[src/rtl/mips_muldiv_unit_pkg.sv]
// Shared definitions for the multiply/divide unit: op encodings, FSM states
// and a constant-width helper for the iteration counter.
package mips_mdu_pkg;

  localparam logic [1:0] MDU_MULTU = 2'b00;
  localparam logic [1:0] MDU_MULT  = 2'b01;
  localparam logic [1:0] MDU_DIVU  = 2'b10;
  localparam logic [1:0] MDU_DIV   = 2'b11;

  typedef enum logic [2:0] {
    IDLE,
    MUL,
    DIV,
    FIXUP,
    DONE
  } mdu_state_e;

  // Number of bits needed to encode values 0..value-1.
  function automatic int unsigned clog2(input int unsigned value);
    int unsigned r;
    r = 0;
    while ((64'd1 << r) < 64'(value)) r++;
    return r;
  endfunction

endpackage

[src/rtl/mips_muldiv_unit_iter_step.sv]
// One iteration of the MDU datapath over the {acc, q} register pair:
// a right-shifting shift-add step for multiply or a restoring step for divide.
module mdu_iter_step #(
  parameter int unsigned WIDTH = 32
) (
  input  logic             is_div_i,
  input  logic [WIDTH-1:0] acc_i,
  input  logic [WIDTH-1:0] q_i,
  input  logic [WIDTH-1:0] b_i,
  output logic [WIDTH-1:0] acc_o,
  output logic [WIDTH-1:0] q_o
);

  logic [WIDTH:0] sum;
  logic [WIDTH:0] addend;
  logic [WIDTH:0] rem;
  logic [WIDTH:0] diff;

  // Multiply: add multiplicand when q[0] set, then shift {carry, acc, q} right.
  // Divide: shift {acc, q} left, subtract divisor, keep the difference if no borrow.
  always_comb begin
    sum    = {1'b0, acc_i} + {1'b0, b_i};
    addend = q_i[0] ? sum : {1'b0, acc_i};
    rem    = {acc_i, q_i[WIDTH-1]};
    diff   = rem - {1'b0, b_i};
    acc_o  = acc_i;
    q_o    = q_i;
    if (is_div_i) begin
      if (!diff[WIDTH]) begin
        acc_o = diff[WIDTH-1:0];
        q_o   = {q_i[WIDTH-2:0], 1'b1};
      end else begin
        acc_o = rem[WIDTH-1:0];
        q_o   = {q_i[WIDTH-2:0], 1'b0};
      end
    end else begin
      acc_o = addend[WIDTH:1];
      q_o   = {addend[0], q_i[WIDTH-1:1]};
    end
  end

endmodule

[src/rtl/mips_muldiv_unit.sv]
// Iterative multiply/divide unit with architectural HI/LO registers.
// Fixed latency of WIDTH+2 cycles from issue to done for every operation.
// Optional feature macro: MIPS_MDU_DIV_EN enables the divide path; without it
// DIVU/DIV starts are ignored and no divider logic is built.
module mips_muldiv_unit
  import mips_mdu_pkg::*;
#(
  parameter int unsigned WIDTH = 32
) (
  input  logic             clk,
  input  logic             reset,
  input  logic             flush,
  input  logic             start,
  input  logic [1:0]       op,
  input  logic [WIDTH-1:0] src_a,
  input  logic [WIDTH-1:0] src_b,
  input  logic             hi_we,
  input  logic             lo_we,
  input  logic [WIDTH-1:0] wdata,
  output logic             busy,
  output logic             done,
  output logic [WIDTH-1:0] hi,
  output logic [WIDTH-1:0] lo
);

`ifdef MIPS_MDU_DIV_EN
  localparam logic DivEn = 1'b1;
`else
  localparam logic DivEn = 1'b0;
`endif

  localparam int unsigned     CntW     = clog2(WIDTH + 1);
  localparam logic [CntW-1:0] LastIter = CntW'(WIDTH - 1);

  mdu_state_e       state_q, state_d;
  logic [CntW-1:0]  cnt_q, cnt_d;
  logic [WIDTH-1:0] acc_q, acc_d;
  logic [WIDTH-1:0] q_q, q_d;
  logic [WIDTH-1:0] b_q, b_d;
  logic             div_q, div_d;
  logic             neg_q, neg_d;
  logic             rneg_q, rneg_d;
  logic [WIDTH-1:0] hi_q, hi_d;
  logic [WIDTH-1:0] lo_q, lo_d;

  logic             is_div_op;
  logic             is_signed_op;
  logic             start_ok;
  logic [WIDTH-1:0] abs_a;
  logic [WIDTH-1:0] abs_b;
  logic [WIDTH-1:0] step_acc;
  logic [WIDTH-1:0] step_q;
  logic [2*WIDTH-1:0] prod_neg;
  logic             result_vis;

  assign is_div_op    = (op == MDU_DIVU) || (op == MDU_DIV);
  assign is_signed_op = (op == MDU_MULT) || (op == MDU_DIV);
  assign start_ok     = start && !flush && (DivEn || !is_div_op);
  assign abs_a        = (is_signed_op && src_a[WIDTH-1]) ? -src_a : src_a;
  assign abs_b        = (is_signed_op && src_b[WIDTH-1]) ? -src_b : src_b;
  assign prod_neg     = -{acc_q, q_q};

  mdu_iter_step #(
    .WIDTH(WIDTH)
  ) u_step (
    .is_div_i (DivEn && div_q),
    .acc_i    (acc_q),
    .q_i      (q_q),
    .b_i      (b_q),
    .acc_o    (step_acc),
    .q_o      (step_q)
  );

  // The result sits in {acc, q} during DONE and is committed to HI/LO on the way
  // out, so a flush in DONE can still suppress it without saving old HI/LO.
  assign result_vis = (state_q == DONE) && !flush;
  assign done       = result_vis;
  assign busy       = (state_q == MUL) || (state_q == DIV) || (state_q == FIXUP);
  assign hi         = result_vis ? acc_q : hi_q;
  assign lo         = result_vis ? q_q : lo_q;

  // Next-state, iteration, sign fixup and HI/LO write selection.
  always_comb begin
    state_d = state_q;
    cnt_d   = cnt_q;
    acc_d   = acc_q;
    q_d     = q_q;
    b_d     = b_q;
    div_d   = div_q;
    neg_d   = neg_q;
    rneg_d  = rneg_q;
    hi_d    = hi_q;
    lo_d    = lo_q;
    case (state_q)
      IDLE: begin
        if (hi_we) hi_d = wdata;
        if (lo_we) lo_d = wdata;
        if (start_ok) begin
          state_d = is_div_op ? DIV : MUL;
          cnt_d   = '0;
          acc_d   = '0;
          q_d     = abs_a;
          b_d     = abs_b;
          div_d   = is_div_op;
          neg_d   = is_signed_op && (src_a[WIDTH-1] ^ src_b[WIDTH-1]);
          rneg_d  = is_signed_op && src_a[WIDTH-1];
        end
      end
      MUL, DIV: begin
        acc_d = step_acc;
        q_d   = step_q;
        cnt_d = cnt_q + 1'b1;
        if (cnt_q == LastIter) begin
          state_d = FIXUP;
          cnt_d   = '0;
        end
      end
      FIXUP: begin
        state_d = DONE;
        if (div_q) begin
          acc_d = rneg_q ? -acc_q : acc_q;
          q_d   = (b_q == '0) ? '1 : (neg_q ? -q_q : q_q);
        end else begin
          {acc_d, q_d} = neg_q ? prod_neg : {acc_q, q_q};
        end
      end
      DONE: begin
        state_d = IDLE;
        hi_d    = acc_q;
        lo_d    = q_q;
      end
      default: state_d = IDLE;
    endcase
    if (flush && (state_q != IDLE)) begin
      state_d = IDLE;
      cnt_d   = '0;
      hi_d    = hi_q;
      lo_d    = lo_q;
    end
  end

  // State, datapath and architectural register update with synchronous reset.
  always_ff @(posedge clk) begin
    if (!reset) begin
      state_q <= IDLE;
      cnt_q   <= '0;
      acc_q   <= '0;
      q_q     <= '0;
      b_q     <= '0;
      div_q   <= 1'b0;
      neg_q   <= 1'b0;
      rneg_q  <= 1'b0;
      hi_q    <= '0;
      lo_q    <= '0;
    end else begin
      state_q <= state_d;
      cnt_q   <= cnt_d;
      acc_q   <= acc_d;
      q_q     <= q_d;
      b_q     <= b_d;
      div_q   <= div_d;
      neg_q   <= neg_d;
      rneg_q  <= rneg_d;
      hi_q    <= hi_d;
      lo_q    <= lo_d;
    end
  end

endmodule

[config.mk]
export PLATFORM = ihp-sg13g2
export DESIGN_NAME = mips_muldiv_unit
export DESIGN_NICKNAME = d
export VERILOG_FILES = /design/src/rtl/mips_muldiv_unit_pkg.sv /design/src/rtl/mips_muldiv_unit_iter_step.sv /design/src/rtl/mips_muldiv_unit.sv
export SDC_FILE = /design/constraint.sdc
export NUM_CORES = 1
export LEC_CHECK = 0
export BUFFER_PORTS_ARGS = -buffer_cell sg13g2_buf_2
export CORE_AREA = 18 18 177 299
export DETAILED_ROUTE_END_ITERATION = 8
export DIE_AREA = 0 0 195 317
export PLACE_DENSITY = 0.78
export SLEW_MARGIN = 20
export SYNTH_ARGS = -nofsm -noshare
export SYNTH_HDL_FRONTEND = slang
export SYNTH_SLANG_ARGS = --single-unit
[constraint.sdc]
create_clock -name clk -period 3.3 [get_ports clk]
set_input_delay 0.33 -clock clk [delete_from_list [all_inputs] [get_ports clk]]
set_output_delay 0.33 -clock clk [all_outputs]
set_load 0.005 [all_outputs]
==> results of run 1 <==
[report_power, final]
| group | total, mW | internal (mW) | switching (mW) |
|---|---|---|---|
| logic | 0.664 | 0.274 | 0.390 |
| clock network | 3.01 | 2.16 | 0.843 |
| registers | 3.05 | 2.97 | 0.0816 |
[cell families (layout without fill, tap and decap cells)]
logic type             Yosys count  after routing  synth area share, %
AND/OR/NAND/NOR                646            646                23.59
other                            1            172              0.02975
flip-flops                     172            172                34.54
XOR/XNOR                       129            129                7.675
AO/OA/AOI/OAI                  540            540                21.17
multiplexers                    55             55                4.090
buffers and inverters          301            457                8.909
[cells in the mapped netlist, drive strengths merged]
master,number,area share (%)
a21o,17,0.88
a21oi,250,9.3
a221oi,20,1.2
a22oi,51,2.3
and2,19,0.71
and3,21,1.1
and4,3,0.18
buf,252,7.8
dfrbpq,172,35
inv,49,1.1
mux2,55,4.1
nand2,132,3.9
nand2b,36,1.4
nand3,41,1.5
nand3b,20,1.0
nand4,12,0.54
nor2,183,5.5
nor2b,46,1.7
nor3,74,3.0
nor4,22,1.3
o21ai,202,7.5
or2,19,0.71
or3,10,0.52
or4,8,0.48
tiehi,1,0.030
xnor2,88,5.2
xor2,41,2.4
[per-stage QoR]
step                      std cells  instance area (um^2)  worst slack, ns
after floorplan                2015                 25640           0.6053
after global placement         2110                 26560           0.4141
after detailed placement       2110                 26560           0.2237
after CTS                      2171                 28850           0.3269
after global routing           2171                 28850          0.01267
final                          2171                 28850           0.2565
[cell type report]
| type | count | area share (%) |
|---|---|---|
| timing repair buffer | 347 | 9.793 |
| multi-input combinational | 1370 | 47.81 |
| tie | 172 | 4.327 |
| inverter | 49 | 0.9246 |
| clock inverter | 12 | 0.2264 |
| sequential | 172 | 29.21 |
| clock buffer | 49 | 7.705 |
[final timing paths]
kind	start	endpoint	slack, ns
worst max register to register	q_q[1]	acc_q[30]	0.26
worst max-delay path	q_q[1]	acc_q[30]	0.26
worst min register to register	cnt_q[5]	cnt_q[5]	0.30
worst min-delay path	src_b[31]	b_q[31]	0.26
[worst min-delay path, stage by stage]
cell and delay (ns):
buf_2 0.09, nand3_1 0.05, o21ai_1 0.05
[metal layers]
layer / vias to the layer above / global-route usage, %
Metal1: 6876 / -
Metal4: 5 / 1.095
Metal3: 762 / 15.76
Metal2: 6349 / 34.13
Metal5: - / 0
[sequential cells by signal (all words and copies together), names as in the netlist]
register	flops
rneg_q	1
neg_q	1
hi_q	32
lo_q	32
q_q	32
cnt_q	6
state_q	3
acc_q	32
b_q	32
div_q	1
==> run metrics, run 1 <==
status=complete, but fails checks; failing checks=max-fanout violations; Buf/Inv on CP=0; Worst Hold Path Cells=3; #FFs+latches synth=172; FP Rows=74; H-tree depth=5; worst slew pin tran=0.4781 ns; final setup vio count=0; count of cell types in the netlist=34; Metal2 wire length=31,170 um; Crit Path Class=reg2reg; length of routed Metal4 wiring=5008 um; via count of the routed design=13,990; grt ovf=0; Power Density=232.9 nW/um^2; FF+latch area=8426 um^2; CTS root buf=buf_16; crit-path max FO=8; # IOs=170; Hold Fails Final Rpt=0; postcts setup bufs=0; well tap count=0; Top delay family on crit path=simple AND/OR/NAND/NOR gates; vias in the first global route=12,950; Final Cycle Share=92.23%; Post-Syn Area=24,400 um^2; Setup crit start kind=register; Total Routed Length=57,760 um; Worst path most repeated cell=or4_1; slowest cell on the critical path=or4_1; CTS Buffer Depth=3; static leakage=1126 nW; crit path capture type=register; total CTS buffers=49; Core Footprint=44,310 um^2; die area=61,820 um^2; Multi-input gate area=13,790 um^2; initial antenna violation count=0; YS warnings=1; Util after Layout=65.11%; clock-pin slew on the worst setup and hold paths=0.02 ns; IO buf count=169; TNS Setup=0 ns; worst hold path type=in2reg; largest net degree at the start of global routing=17; final RePlAce weighted congestion=0.5489; clock latency on the worst-skew pair=0.30 ns; Via density=6.445; commonest non-fill, non-tap cell in the layout=a21oi_1; CP arrival=3.20 ns; number of diodes=0; Die Width=195 um; max-fanout violation count=1; min cycle time layout=3.044 ns; Nets=2,265; Sink Count=172; clk_skew=0.01008 ns; drt pass-1 iters=5; Hold WS=0.2613 ns; WL Metal3=21,560 um; first-pass GRT wire length=89,090 um; share of cells above drive strength 1=11.05%; post-route total power=6.719 mW; peak supply drop=7062 uV; residual DRC count=0; GRT Total Usage=12.19%; worst endpoint required time=3.46 ns; Die Height=317 um; max frequency=0.3286 GHz; post_cts resized=0; Final Slew Violations=0; most frequent cells in the layout=a21oi_1, o21ai_1, nor2_1; Post-CTS Hold Buffers=0; max incr delay on CP=0.30 ns; Worst path depth=16; register area share after synthesis=34.54%; DR WL/cell=26.60 um; Top Layer Used=Metal5; CP Cell Sequence=or4_1 -> nor4_2 -> and4_1 -> a21oi_2 -> or4_1 -> or2_1 -> nor3_2 -> nand2b_2 -> or4_1 -> nor3_2 -> nand2b_2 -> nor4_2 -> a21oi_1 -> nor2b_1 -> o21ai_1 -> o21ai_1; fillcell total=2,310; DP HPWL=45,960 um; Antenna Nets Post-Route=0; Initial Util=55.07%; Synth Instances=1,844; initial drt markers=1,250; P&R area growth vs syn=18.23%; Syn Area/Cell=13.23 um^2; worst reg-to-reg path cell count=16; CTS tree=done; Slew headroom=80.93%; max capacitance violation total=0; unrepaired setup endpoints after global routing=false
No activity file was read; power rests on OpenSTA's default activity.
==> run 2, diff against run 1 <==
- CORE_AREA: 18 18 177 299 -> 18 18 261 203
- DIE_AREA: 0 0 195 317 -> 0 0 279 221
- SETUP_SLACK_MARGIN: unset -> 0.2
==> run metrics, run 2 (same netlist as run 1, synthesis figures left out) <==
CTS root buf=buf_8; Die Height=221 um (-30%); Reg2Reg Capture Point=acc_q[30]; unrepaired setup endpoints after global routing=false; max frequency=0.3450 GHz (+5.0%); initial antenna violation count=0 (unchanged); sequential share of power=51.8% (+6.4 points); min cycle time layout=2.899 ns (-0.1448 ns); max-fanout violation count=1 (unchanged); GRT Total Usage=11.79% (-0.40 points); total CTS buffers=49 (unchanged); peak supply drop=6427 uV (-9.0%); well tap count=0 (unchanged); CTS Buffer Depth=3 (unchanged); worst hold path type=in2reg; failing checks=max-fanout violations; H-tree depth=5 (unchanged); post-route total power=5.877 mW (-13%); die area=61,660 um^2 (-0.25%); Antenna Nets Post-Route=0 (unchanged); static leakage=1128 nW (+0.10%); Sink Count=172 (unchanged); status=complete, but fails checks; fillcell total=2,360 (+2.2%); via count of the routed design=13,540 (-3.2%); Initial Util=55.48% (+0.41 points); Slew headroom=79.40% (-1.5 points); number of diodes=0 (unchanged); share of cells above drive strength 1=11.22% (+0.17 points); crit path capture type=register; net load switching power=1.188 mW (-9.7%); r2r startpoint=q_q[1]; Power Density=208.7 nW/um^2 (-10%); largest net degree at the start of global routing=17 (unchanged); Worst Hold Endpoint=b_q[31]; Total Routed Length=56,520 um (-2.1%); clk_skew=0.008023 ns (-0.002053 ns); DR WL/cell=26.00 um (-2.3%); Final Cycle Share=87.84% (-4.4 points); commonest non-fill, non-tap cell in the layout=a21oi_1; vias in the first global route=13,090 (+1.1%); crit-path max FO=8 (unchanged); worst reg-to-reg path cell count=16 (unchanged); P&R area growth vs syn=15.40%; Crit Path Class=reg2reg; final setup vio count=0 (unchanged); CTS tree=done; IO buf count=169 (unchanged); Final Slew Violations=0 (unchanged); Logic pwr share=11.2% (+1.3 points); Hold Fails Final Rpt=0 (unchanged); grt ovf=0 (unchanged); TNS Setup=0 ns (unchanged); drt pass-1 iters=5 (unchanged); Core Footprint=43,980 um^2 (-0.74%); first-pass GRT wire length=87,010 um (-2.3%); clock latency on the worst-skew pair=0.38 ns (+0.08 ns); Die Width=279 um (+43%); max capacitance violation total=0 (unchanged); residual DRC count=0 (unchanged); Util after Layout=64.02% (-1.1 points); # IOs=170 (unchanged); FP Rows=48 (-35%); most frequent cells in the layout=a21oi_1, o21ai_1, nor2_1; clock-pin slew on the worst setup and hold paths=0.03 ns (about the same); Worst Hold Launch=src_b[31]; worst slew pin tran=0.5166 ns (+0.03856 ns); DP HPWL=45,240 um (-1.6%); Via density=6.228 (-3.4%); switching fraction of total power=20.21% (+0.63 points); Nets=2,268 (+0.13%); Clock power frac=36.9% (-7.8 points); final RePlAce weighted congestion=0.5656 (+3.0%); initial drt markers=847 (-32%); FF-to-FF setup slack=0.40 ns (+0.14 ns); worst endpoint required time=3.55 ns (+0.09 ns); CP arrival=3.15 ns (-0.05 ns); Setup crit start kind=register; Worst Hold Path Cells=3 (unchanged); internal power=4.688 mW (-13%)
==> run 2: cell types whose count changed in the layout (fill, tap and decap cells not counted), sizes merged <==
cell,previous run,this run
buf,396,399
==> run 2: layer usage <==
| layer | wire length [um] | part of all wire, % | track usage, % |
|---|---|---|---|
| Metal2 | 28710 | 51 | 29.06 |
| Metal3 | 24880 | 44 | 18.92 |
| Metal4 | 2863 | 5.1 | 0.2612 |
| Metal5 | 60 | 0.11 | 0 |
==> run 2: final cells by class <==
type | count | area (um^2) | share of cell area (%)
timing repair buffer | 350 | 2852 | 10.13
tie | 172 | 1248 | 4.433
clock inverter | 12 | 65.32 | 0.2320
sequential | 172 | 8426 | 29.92
multi-input combinational | 1370 | 13790 | 48.99
inverter | 49 | 266.7 | 0.9472
clock buffer | 49 | 1504 | 5.342
==> run 2: power groups by stage <==
stage | Combinational [mW] | Sequential [mW] | Clock [mW]
after global placement | 0.628 | 3.06 | 0
final | 0.660 | 3.05 | 2.17
after global routing | 0.728 | 3.06 | 2.27
after detailed placement | 0.644 | 3.07 | 0
after CTS | 0.650 | 3.05 | 2.17
after floorplan | 0.484 | 3.01 | 0
==> run 2: worst max path at each step <==
stage,startpoint,depth (start not counted),end
global route,q_q[1],16,acc_q[30]
detailed placement,src_a[1],18,q_q[30]
finish,q_q[1],16,acc_q[30]
CTS,q_q[1],16,acc_q[30]
floorplan,q_q[0],23,acc_q[29]
global placement,src_a[0],18,q_q[30]
==> run 2: what timing repair did <==
item,in CTS,in global routing
setup buffers,0,4
endpoints found under the setup margin,0,4
hold buffers,0,0
gates resized for setup,0,1
==> run 2: stage by stage <==
step / setup WS [ns] / hold slack, ns / std cells / cell area [um^2]
3_5_place_dp: 0.2523 / 0.2940 / 2109 / 26560
6_report: 0.4013 / 0.1594 / 2174 / 28160
4_1_cts: 0.2357 / 0.1336 / 2170 / 28130
2_1_floorplan: 0.6053 / 0.2657 / 2015 / 25640
3_3_place_gp: 0.4220 / 0.2791 / 2109 / 26560
5_1_grt: 0.2299 / 0.1328 / 2174 / 28160
==> run 2: worst max-delay path, cell delays in order, from the launching register on <==
cell and delay, ns:
dfrbpq_1 0.25, or4_1 0.30, nor4_2 0.18, and4_2 0.23, a21oi_2 0.11, or4_1 0.22, or2_1 0.18, nor3_2 0.13
nand2b_2 0.11, or4_1 0.23, nor3_2 0.13, nand2b_2 0.12, nor4_2 0.18, a21oi_1 0.12, nor2b_1 0.11, o21ai_1 0.10
o21ai_1 0.05
==> run 3, diff against run 2 <==
- CORE_AREA: 18 18 261 203 -> 18 18 305 236
- DIE_AREA: 0 0 279 221 -> 0 0 323 254
- GPL_TIMING_DRIVEN: unset -> 0
- PLACE_DENSITY: 0.78 -> 0.61
- clock period: 3.3 -> 2.5 ns (I/O delays scaled with it)
==> run metrics, run 3 (same netlist as run 1, synthesis figures left out) <==
worst slew pin tran=0.3846 ns (-0.1320 ns); crit-path max FO=2 (-6); Slew headroom=84.66% (+5.3 points); Antenna Nets Post-Route=0 (unchanged); Buf/Inv on CP=32 (+32); Via density=6.050 (-2.9%); CTS root buf=buf_16; share of cells above drive strength 1=16.73% (+5.5 points); Initial Util=39.52% (-16 points); clock-pin slew on the worst setup and hold paths=0.02 ns (about the same); Final Cell Area=33,790 um^2 (+20%); fillcell total=3,532 (+50%); Final Cycle Share=135.0% (+47 points); slowest cell on the critical path=dfrbpq_1; unrepaired setup endpoints after global routing=true; static leakage=1955 nW (+73%); Core Footprint=61,740 um^2 (+40%); crit path capture type=register; Die Width=323 um (+16%); final setup vio count=40 (+40); FP Rows=57 (+19%); post-route total power=9.188 mW (+56%); max-fanout violation count=1 (unchanged); P&R area growth vs syn=38.50%; CTS Buffer Depth=3 (unchanged); Hold Fails Final Rpt=0 (unchanged); Sink Count=172 (unchanged); well tap count=0 (unchanged); final RePlAce weighted congestion=0.5526 (-2.3%); largest net degree at the start of global routing=17 (unchanged); die area=82,040 um^2 (+33%); DP HPWL=64,620 um (+43%); worst endpoint required time=2.68 ns (-0.87 ns); switching fraction of total power=21.07% (+0.86 points); Die Height=254 um (+15%); Placement Cell Area=28,190 um^2 (+6.2%); min cycle time layout=3.376 ns (+0.4774 ns); Final Worst Setup Slack=-0.8761 ns (-1.277 ns); clock latency on the worst-skew pair=0.30 ns (-0.08 ns); Final Slew Violations=0 (unchanged); Logic pwr share=13.2% (+2.0 points); max capacitance violation total=0 (unchanged); total CTS buffers=49 (unchanged); Clock power frac=43.8% (+6.9 points); # IOs=170 (unchanged); DR WL/cell=31.39 um (+21%); initial antenna violation count=0 (unchanged); IO buf count=162 (-4.1%); residual DRC count=0 (unchanged); worst hold path type=in2reg; Worst path most repeated cell=buf_1; CP arrival=3.55 ns (+0.40 ns); CTS tree=done; clk_skew=0.006478 ns (-0.001545 ns); status=complete, but fails checks; Top delay family on crit path=buffers and inverters; Total Routed Length=84,220 um (+49%); Setup crit start kind=register; most frequent cells in the layout=buf_1, buf_2, a21oi_1; vias in the first global route=15,680 (+20%); max incr delay on CP=0.16 ns (-0.14 ns); net load switching power=1.936 mW (+63%); Crit Path Class=reg2reg; TNS Setup=-10.18 ns (-10.18 ns); Power Density=271.9 nW/um^2 (+30%); Nets=2,777 (+22%); first-pass GRT wire length=120,200 um (+38%); number of diodes=0 (unchanged); sequential share of power=43.0% (-8.8 points); failing checks=max-fanout violations, negative setup slack; H-tree depth=5 (unchanged); drt pass-1 iters=4 (-1); via count of the routed design=16,230 (+20%); GRT Total Usage=13.00% (+1.2 points); peak supply drop=3776 uV (-41%); grt ovf=0 (unchanged); max frequency=0.2962 GHz (-14%); commonest non-fill, non-tap cell in the layout=buf_1; internal power=7.251 mW (+55%); initial drt markers=1,198 (+41%)
-- run 3: changes by cell type in the layout (fill, tap and decap cells not counted), moves of 26 or more --
cell,delta
buf_16,+38
buf_2,+78
a21oi_2,+26
nor2_2,+27
buf_1,+396
nor2_1,-27
a21oi_1,-26
-- run 3: final cells by class --
type / instances / area, um^2 / area share [%]
clock buffer: 49 / 2223 / 6.577
multi-input combinational: 1370 / 14270 / 42.22
timing repair buffer: 607 / 5118 / 15.15
clock inverter: 12 / 65.32 / 0.1933
tie: 172 / 1248 / 3.694
inverter: 49 / 266.7 / 0.7893
buffer: 252 / 2177 / 6.443
sequential: 172 / 8426 / 24.93
-- run 3: final timing paths --
check,from,to,slack (ns),cells past startpoint
min,src_b[31],b_q[31],0.21,3
min reg2reg,cnt_q[5],cnt_q[5],0.29,2
max,acc_q[0],acc_q[1],-0.88,40
max reg2reg,acc_q[0],acc_q[1],-0.88,40
-- run 3: tightest hold or removal path, stage by stage --
cell	delay, ns
buf_1	0.10
nand3_1	0.06
o21ai_1	0.06
-- run 3: per-layer routing --
metal	GRT usage, %	vias up	routed length, um
Metal4	1.019	39	6129
Metal2	27.70	7441	36940
Metal1	-	7911	-
Metal3	23.50	841	40780
Metal5	0.1262	-	366
-- run 3: timing repair --
item / 4_1_cts / 5_1_grt
pin swaps: 103 / 109
setup endpoints to repair: 115 / 124
gates resized for setup: 108 / 111
hold buffers: 0 / 0
setup buffers: 248 / 68
-- run 3: stage by stage --
| stage | setup slack, ns | util, % | hold slack, ns | instances |
|---|---|---|---|---|
| after detailed placement | -0.7408 | 45.66 | 0.2798 | 2306 |
| after CTS | -0.4361 | 53.14 | 0.1624 | 2615 |
| after floorplan | -0.1633 | - | 0.2657 | 2015 |
| after global placement | -0.6836 | 44.14 | 0.2789 | 2177 |
| after global routing | -1.095 | 54.73 | 0.1712 | 2683 |
| final | -0.8761 | 54.73 | 0.2101 | 2683 |
-- run 3: power by group through the flow --
| stage | sequential [mW] | clock, mW | combinational, mW |
|---|---|---|---|
| 6_report | 3.96 | 4.02 | 1.21 |
| 5_1_grt | 3.96 | 4.15 | 1.31 |
| 4_1_cts | 3.95 | 4.02 | 1.14 |
| 3_5_place_dp | 3.98 | 0 | 1.07 |
| 3_3_place_gp | 3.97 | 0 | 1.01 |
| 2_1_floorplan | 3.97 | 0 | 0.649 |
